### config.mk
export PLATFORM = ihp-sg13g2
export DESIGN_NAME = sram_port_arbiter
export DESIGN_NICKNAME = d
export VERILOG_FILES = /design/src/rtl/sram_port_arbiter.sv
export SDC_FILE = /design/constraint.sdc
export NUM_CORES = 1
export LEC_CHECK = 0
export ABC_CLOCK_PERIOD_IN_PS = 2200
export BUFFER_PORTS_ARGS = -buffer_cell sg13g2_buf_2
export CORE_MARGIN = 24
export CORE_UTILIZATION = 30
export DETAILED_ROUTE_END_ITERATION = 10
export PLACE_DENSITY = 0.94
export SLEW_MARGIN = 20
export SYNTH_ARGS = -nofsm -noshare
export SYNTH_HDL_FRONTEND = slang
export SYNTH_SLANG_ARGS = --single-unit
### constraint.sdc
create_clock -name clk -period 2.2 [get_ports clk]
set_input_delay 0.22 -clock clk [delete_from_list [all_inputs] [get_ports clk]]
set_output_delay 0.22 -clock clk [all_outputs]
set_load 0.005 [all_outputs]
### src/rtl/sram_port_arbiter.sv
// Round-robin arbiter sharing one single-port data SRAM between the exec LSU (r0) and a debug/loader port (r1).
// Optional SRAM_ARB_LOCK_EN adds per-requester lock inputs that pin the grant for read-modify-write sequences.
module sram_port_arbiter #(
  parameter int AW = 10,
  parameter int DW = 32
) (
  input  logic            clk,
  input  logic            rst,
  input  logic            r0_req_valid,
  output logic            r0_req_ready,
  input  logic            r0_we,
  input  logic [AW-1:0]   r0_addr,
  input  logic [DW-1:0]   r0_wdata,
  input  logic [DW/8-1:0] r0_wstrb,
  output logic            r0_rsp_valid,
  output logic [DW-1:0]   r0_rdata,
  input  logic            r1_req_valid,
  output logic            r1_req_ready,
  input  logic            r1_we,
  input  logic [AW-1:0]   r1_addr,
  input  logic [DW-1:0]   r1_wdata,
  input  logic [DW/8-1:0] r1_wstrb,
  output logic            r1_rsp_valid,
  output logic [DW-1:0]   r1_rdata,
`ifdef SRAM_ARB_LOCK_EN
  input  logic            r0_lock,
  input  logic            r1_lock,
`endif
  output logic            sram_en,
  output logic            sram_we,
  output logic [DW/8-1:0] sram_wstrb,
  output logic [AW-1:0]   sram_addr,
  output logic [DW-1:0]   sram_wdata,
  input  logic [DW-1:0]   sram_rdata
);

  logic last_grant;
  logic rsp_pend;
  logic rsp_owner;
  logic rsp_read;
  logic elig0;
  logic elig1;
  logic grant0;
  logic grant1;

`ifdef SRAM_ARB_LOCK_EN
  logic locked;
  logic lock_owner;

  // A held lock hides the other requester entirely, even while the owner is idle.
  assign elig0 = r0_req_valid && !(locked && lock_owner);
  assign elig1 = r1_req_valid && !(locked && !lock_owner);

  always_ff @(posedge clk or posedge rst) begin
    if (rst) begin
      locked     <= 1'b0;
      lock_owner <= 1'b0;
    end else if (grant0) begin
      if (r0_lock) begin
        locked     <= 1'b1;
        lock_owner <= 1'b0;
      end else if (locked && !lock_owner) begin
        locked <= 1'b0;
      end
    end else if (grant1) begin
      if (r1_lock) begin
        locked     <= 1'b1;
        lock_owner <= 1'b1;
      end else if (locked && lock_owner) begin
        locked <= 1'b0;
      end
    end
  end
`else
  assign elig0 = r0_req_valid;
  assign elig1 = r1_req_valid;
`endif

  // Ready is forced low during reset so nothing is accepted while rst is high.
  always_comb begin
    grant0 = 1'b0;
    grant1 = 1'b0;
    if (!rst) begin
      if (elig0 && elig1) begin
        grant0 = last_grant;
        grant1 = !last_grant;
      end else begin
        grant0 = elig0;
        grant1 = elig1;
      end
    end
  end

  assign r0_req_ready = grant0;
  assign r1_req_ready = grant1;

  always_comb begin
    sram_en    = 1'b0;
    sram_we    = 1'b0;
    sram_wstrb = '0;
    sram_addr  = '0;
    sram_wdata = '0;
    if (grant0) begin
      sram_en    = 1'b1;
      sram_we    = r0_we;
      sram_wstrb = r0_wstrb;
      sram_addr  = r0_addr;
      sram_wdata = r0_wdata;
    end else if (grant1) begin
      sram_en    = 1'b1;
      sram_we    = r1_we;
      sram_wstrb = r1_wstrb;
      sram_addr  = r1_addr;
      sram_wdata = r1_wdata;
    end
  end

  // last_grant resets to 1 so r0 wins the first conflict.
  always_ff @(posedge clk or posedge rst) begin
    if (rst) begin
      last_grant <= 1'b1;
      rsp_pend   <= 1'b0;
      rsp_owner  <= 1'b0;
      rsp_read   <= 1'b0;
    end else begin
      rsp_pend <= sram_en;
      if (sram_en) begin
        last_grant <= grant1;
        rsp_owner  <= grant1;
        rsp_read   <= !sram_we;
      end
    end
  end

  assign r0_rsp_valid = rsp_pend && !rsp_owner;
  assign r1_rsp_valid = rsp_pend && rsp_owner;
  assign r0_rdata     = (r0_rsp_valid && rsp_read) ? sram_rdata : '0;
  assign r1_rdata     = (r1_rsp_valid && rsp_read) ? sram_rdata : '0;

endmodule

==> run_results.csv, run 1 <==
group,metric,value,unit
outcome,status,"completed",
floorplan,die_w,127,µm
cts,ctsLongestPathBuffers,2,
routing,drt-total-wl,12.9,mm
logic_synthesis,yosysSeqAreaShare,10.4,%
grt,grt_max_degree,9,
routing,drtIter0Drc,126,
worst_setup_path,crit_required,1.98,ns
routing,drc_errors,0,
floorplan,fp.dieH,127,µm
cts,cts_hold_buffers,0,
grt,grt_first_pass_wirelength,17.1,mm
sta,rsz0062_at_grt,"no",
logic_synthesis,synth.top_cells.by_area,"and2_1, a22oi_1, inv_1, dfrbpq_1, buf_2",
sta,finalCritPeriodShare,70.8,%
sta,hold_viol,0,
layout,final_nets,582,
layout,final_core_util,69.7,%
sta,setup_tns,0,ns
placement,place_congestion,0.655,
sta,fin_ws,0.642,ns
sta,worstMarginPinSlew,0.159,ns
floorplan,core-area,5950,µm²
flow_run,max_cap_violations,0,
routing,wl_metal4,254,µm
power_and_ir_drop,p_seq_share,22.4,%
cts,postCtsSetupBuffers,0,
floorplan,fp-row-count,20,
cts,numCtsBuffers,3,
power_and_ir_drop,power.total,0.488,mW
cts,clock-root-buffer,"buf_4",
logic_synthesis,yosys.cell_count.top_type,"and2_1",
routing,wl_metal2,6.06,mm
logic_synthesis,synth_cell_types,15,
sta,slew-limit-headroom,93.6,%
logic_synthesis,yosys.area.top_type,"and2_1",
routing,vias,2122,
routing,metal3_length,6.58,mm
grt,gr-total-overflow,0,
worst_setup_path,critical_path_arrival,1.34,ns
sta,setup_viol_count_final,0,
power_and_ir_drop,power.share.switching,32.7,%
power_and_ir_drop,clockPowerShare,14.0,%
floorplan,die_area,16200,µm²
worst_setup_path,end_kind,"primary output",
sta,slew_viol_final,0,
logic_synthesis,avgSynthCellArea,9.64,µm²
power_and_ir_drop,irDropWorstVdd,0.00168,V
layout,syn2layout_area_growth,121,%
logic_synthesis,synth_common_cells,"and2_1, inv_1, a22oi_1",
placement,dp_hpwl,12.0,mm
power_and_ir_drop,power_per_cell_area,118,nW/µm²
cts,htree_num_levels,1,
layout,drive_gt1_share,55.6,%
cts,insertion_delay,0.15,ns
grt,antenna_found_initial,0,
sta,fin_crit,1.56,ns
grt,grt_util_all_layers,10.2,%
sta,skew,0.000632,ns
hold_path,hp-class,"reg -> reg",
cts,cts_sinks,4,
sta,fmax,642,MHz
worst_setup_path,cp_max_fo,7,
power_and_ir_drop,switchingPower,0.160,mW
routing,wl_per_cell,28.7,µm
logic_synthesis,syn-cell-area,1880,µm²
logic_synthesis,synth_ff_type,"dfrbpq_1",
cts,cts_resized,0,
sta,drv_fanout,0,
logic_synthesis,ys_warn_count,1,
floorplan,io_pins,246,
layout,n_antenna_cell,0,
routing,drtPass1Iterations,4,
placement,io_buffers,245,
logic_synthesis,netlist_instances,195,
floorplan,start_util,31.6,%
routing,ant_nets,0,
worst_setup_path,path_class,"reg -> out",
floorplan,taps,0,
worst_setup_path,cp-start-kind,"flip-flop",
cts,clk_pin_slew,0.03,ns
cts,cts_tree,"done",
power_and_ir_drop,leakage,149,nW
placement,place_ws,0.665,ns
logic_synthesis,synthesis.nets,325,
grt,grt_pass1_vias,2153,
logic_synthesis,synth_top_area_share,32.4,%
power_and_ir_drop,p_comb_share,63.5,%
logic_synthesis,ys_ff_latch,4,
routing,routed_via_density,4.72,
power_and_ir_drop,power.internal,0.328,mW
power groups by stage:
stage	Combinational, mW	Clock (mW)	Sequential, mW
final	0.310	0.0685	0.110
after global placement	0.300	0	0.110
after detailed placement	0.308	0	0.110
after floorplan	0.114	0	0.109
after CTS	0.309	0.0696	0.110
after global routing	0.338	0.0735	0.110
stage by stage:
step	hold WS, ns	std cells	cell area (µm²)
6_report	0.324	450	4150
4_1_cts	0.329	450	4150
3_5_place_dp	0.322	447	4100
5_1_grt	0.335	450	4150
2_1_floorplan	0.301	195	1880
3_3_place_gp	0.315	447	4100
kinds of logic (layout without fill, tap and decap cells):
logic type / count (synthesis) / in the layout / synth area share, %
mux: 1 / 1 / 0.966
flops: 4 / 4 / 10.4
compound gates: 51 / 51 / 29.8
simple gates: 71 / 71 / 34.5
buf+inv: 68 / 323 / 24.3
routing by layer:
metal	share of wire (%)	GRT usage (%)
Metal5	0	0
Metal3	51	17.9
Metal2	47	23.4
Metal4	2.0	0.0585
cells in the final DEF (no fill, tap or decap):
cell        n
and3_1      1
buf_1      25
a21oi_2     1
inv_1      49
a21o_1      2
mux2_1      1
dfrbpq_1    4
a22oi_1    47
buf_4       3
nand2b_1    2
nor2b_1     1
buf_2     246
o21ai_1     1
and2_1     67
path summary, 6_finish.rpt:
check | start | cells after the start | slack (ns) | endpoint
worst max-delay path | last_grant$_DFFE_PP1P_ | 8 | 0.64 | sram_addr[7]
worst min-delay path | rsp_owner$_DFFE_PP0P_ | 1 | 0.32 | rsp_owner$_DFFE_PP0P_
worst max register to register | last_grant$_DFFE_PP1P_ | 5 | 1.19 | rsp_read$_DFFE_PP0P_
worst min register to register | rsp_owner$_DFFE_PP0P_ | 1 | 0.32 | rsp_owner$_DFFE_PP0P_
max in group asynchronous | rst | 2 | 1.80 | rsp_pend$_DFF_PP0_
min in group asynchronous | rst | 2 | 0.38 | rsp_read$_DFFE_PP0P_
critical path, stage by stage (launching register included):
cell,delay [ns]
dfrbpq_1,0.20
nand2b_1,0.08
and3_1,0.19
buf_1,0.14
buf_1,0.14
buf_1,0.18
a22oi_1,0.11
inv_1,0.05
buf_2,0.08
registers in the layout (all words and copies together) (netlist names):
register    count
rsp_owner       1
last_grant      1
rsp_read        1
rsp_pend        1
layout make-up:
cell class	instances	area, µm²
fill	317	1810
sequential	4	196
inverter	49	267
clock buffer	3	43.5
multi-input combinational	123	1230
timing repair buffer	271	2410
(Power assumes the default switching activity.)
==> run 2: changes to the inputs <==
--- a/config.mk
+++ b/config.mk
@@ -5,12 +5,12 @@
 export SDC_FILE = /design/constraint.sdc
 export NUM_CORES = 1
 export LEC_CHECK = 0
-export ABC_CLOCK_PERIOD_IN_PS = 2200
+export ABC_CLOCK_PERIOD_IN_PS = 1500
 export BUFFER_PORTS_ARGS = -buffer_cell sg13g2_buf_2
 export CORE_MARGIN = 24
-export CORE_UTILIZATION = 30
+export CORE_UTILIZATION = 28
 export DETAILED_ROUTE_END_ITERATION = 10
-export PLACE_DENSITY = 0.94
+export PLACE_DENSITY = 0.89
 export SLEW_MARGIN = 20
 export SYNTH_ARGS = -nofsm -noshare
 export SYNTH_HDL_FRONTEND = slang
==> constraint.sdc (replaced) <==
create_clock -name clk -period 1.5 [get_ports clk]
set_input_delay 0.15 -clock clk [delete_from_list [all_inputs] [get_ports clk]]
set_output_delay 0.15 -clock clk [all_outputs]
set_load 0.005 [all_outputs]
==> run 2 against run 1 <==
Compared with the run above: power grew 47%; critical path type unchanged; final area grew 0.53%; wire length grew 0.48%; flip-flop and latch count is the same; sequential share of layout area is essentially flat; clock power grew 47%; via count shrank 1.4%; cell count grew 0.22%; clock-buffer cell count is the same; largest power group unchanged; worst hold slack lost 0.065 ns; die area grew 4.4%; critical endpoint is now sram_wstrb[2]; largest cell class unchanged.
==> run_results.csv, run 2 (synthesis gave the netlist of run 1 again) <==
group,metric,value,unit
power_and_ir_drop,switchingPower,0.235,mW
placement,io_buffers,245,
cts,numCtsBuffers,3,
layout,n_fill_cell,370,
cts,clk_pin_slew,0.03,ns
cts,postCtsSetupBuffers,0,
power_and_ir_drop,power_per_cell_area,173,nW/µm²
layout,layout_commonest_cell,"buf_2",
layout,final_cell_mix,"buf_2, and2_1, inv_1, a22oi_1, buf_1",
floorplan,io_pins,246,
floorplan,core-area,6480,µm²
power_and_ir_drop,p_seq_share,22.4,%
sta,worstMarginPinSlew,0.157,ns
floorplan,taps,0,
grt,grt_util_all_layers,9.93,%
floorplan,fp-row-count,21,
routing,vias,2093,
cts,cts_hold_buffers,0,
worst_setup_path,critical_path_arrival,1.17,ns
cts,cts_tree,"done",
placement,placed_area,4120,µm²
routing,ant_nets,0,
grt,grt_max_degree,9,
grt,gr-total-overflow,0,
flow_run,max_cap_violations,0,
layout,n_antenna_cell,0,
power_and_ir_drop,leakage,178,nW
sta,drv_fanout,0,
placement,dp_hpwl,12.0,mm
layout,multiInputGateArea,1230,µm²
sta,rsz0062_at_grt,"no",
floorplan,die_area,16900,µm²
floorplan,start_util,29.0,%
sta,setup_tns,0,ns
outcome,status,"completed",
routing,drt-total-wl,13.0,mm
worst_setup_path,cp-start-kind,"flip-flop",
hold_path,hp-class,"in -> reg",
routing,wl_per_cell,28.7,µm
sta,fin_ws,0.177,ns
sta,finalCritPeriodShare,88.2,%
cts,insertion_delay,0.15,ns
worst_setup_path,cp_max_fo,7,
placement,place_ws,0.275,ns
sta,hold_viol,0,
power_and_ir_drop,power.internal,0.484,mW
routing,drtPass1Iterations,4,
floorplan,fp.dieH,130,µm
worst_setup_path,path_class,"reg -> out",
grt,grt_first_pass_wirelength,18.1,mm
power_and_ir_drop,power.share.switching,32.7,%
cts,htree_num_levels,1,
sta,fin_crit,1.32,ns
cts,clock-root-buffer,"buf_4",
sta,slew_viol_final,0,
power_and_ir_drop,p_comb_share,63.5,%
layout,drive_gt1_share,55.4,%
power_and_ir_drop,clockPowerShare,14.1,%
grt,grt_pass1_vias,2224,
sta,setup_viol_count_final,0,
worst_setup_path,end_kind,"primary output",
placement,dpl.cell_count,448,
routing,routed_via_density,4.64,
routing,drtIter0Drc,120,
floorplan,die_w,130,µm
layout,final_core_util,64.3,%
power_and_ir_drop,power.total,0.719,mW
layout,final_cell_area,4170,µm²
routing,drc_errors,0,
layout,register_area,196,µm²
sta,hold_slack,0.258,ns
grt,antenna_found_initial,0,
cts,cts_sinks,4,
cts,cts_resized,0,
layout,syn2layout_area_growth,122,%
layout,instances_no_fill,451,
power_and_ir_drop,irDropWorstVdd,0.00128,V
placement,place_congestion,0.645,
sta,fmax,756,MHz
sta,slew-limit-headroom,93.7,%
layout,final_nets,583,
cts,ctsLongestPathBuffers,2,
sta,skew,0.000355,ns
worst_setup_path,crit_required,1.35,ns
==> run 2: final cells by class <==
type | instances | share of cell area [%]
clock buffers | 3 | 1.04
flip-flops and latches | 4 | 4.70
inverters | 49 | 6.40
repair buffers | 272 | 58.4
multi-input cells | 123 | 29.4
==> run 2: power by group through the flow <==
stage                     sequential [mW]  combinational [mW]  clock [mW]
after floorplan                     0.160               0.168           0
after global placement              0.162               0.443           0
after detailed placement            0.162               0.455           0
after CTS                           0.161               0.457       0.103
after global routing                0.162               0.501       0.112
final                               0.161               0.457       0.101
==> run 2: critical path, stage by stage (launching register included) <==
cell and delay [ns]:
dfrbpq_1 0.21, nand2b_1 0.08, and3_1 0.21, buf_1 0.15, buf_1 0.15, a22oi_1 0.09, inv_1 0.04, buf_2 0.08
==> run 2: layer usage <==
layer	GRT usage (%)	part of all wire (%)	up-vias	wire length (µm)
Metal1	-	-	1137	-
Metal2	21.2	44	916	5680
Metal3	18.7	55	40	7070
Metal4	0	1.6	0	213
Metal5	0	0	-	0
==> run 2: final timing paths <==
check	startpoint	end	slack (ns)	cells past startpoint
worst max register to register	last_grant$_DFFE_PP1P_	rsp_read$_DFFE_PP0P_	0.41	5
worst min register to register	rsp_read$_DFFE_PP0P_	rsp_read$_DFFE_PP0P_	0.33	1
worst min-delay path	r1_req_valid	last_grant$_DFFE_PP1P_	0.26	3
worst max-delay path	last_grant$_DFFE_PP1P_	sram_wstrb[2]	0.18	7
min in group asynchronous	rst	rsp_pend$_DFF_PP0_	0.30	2
max in group asynchronous	rst	rsp_read$_DFFE_PP0P_	1.18	2
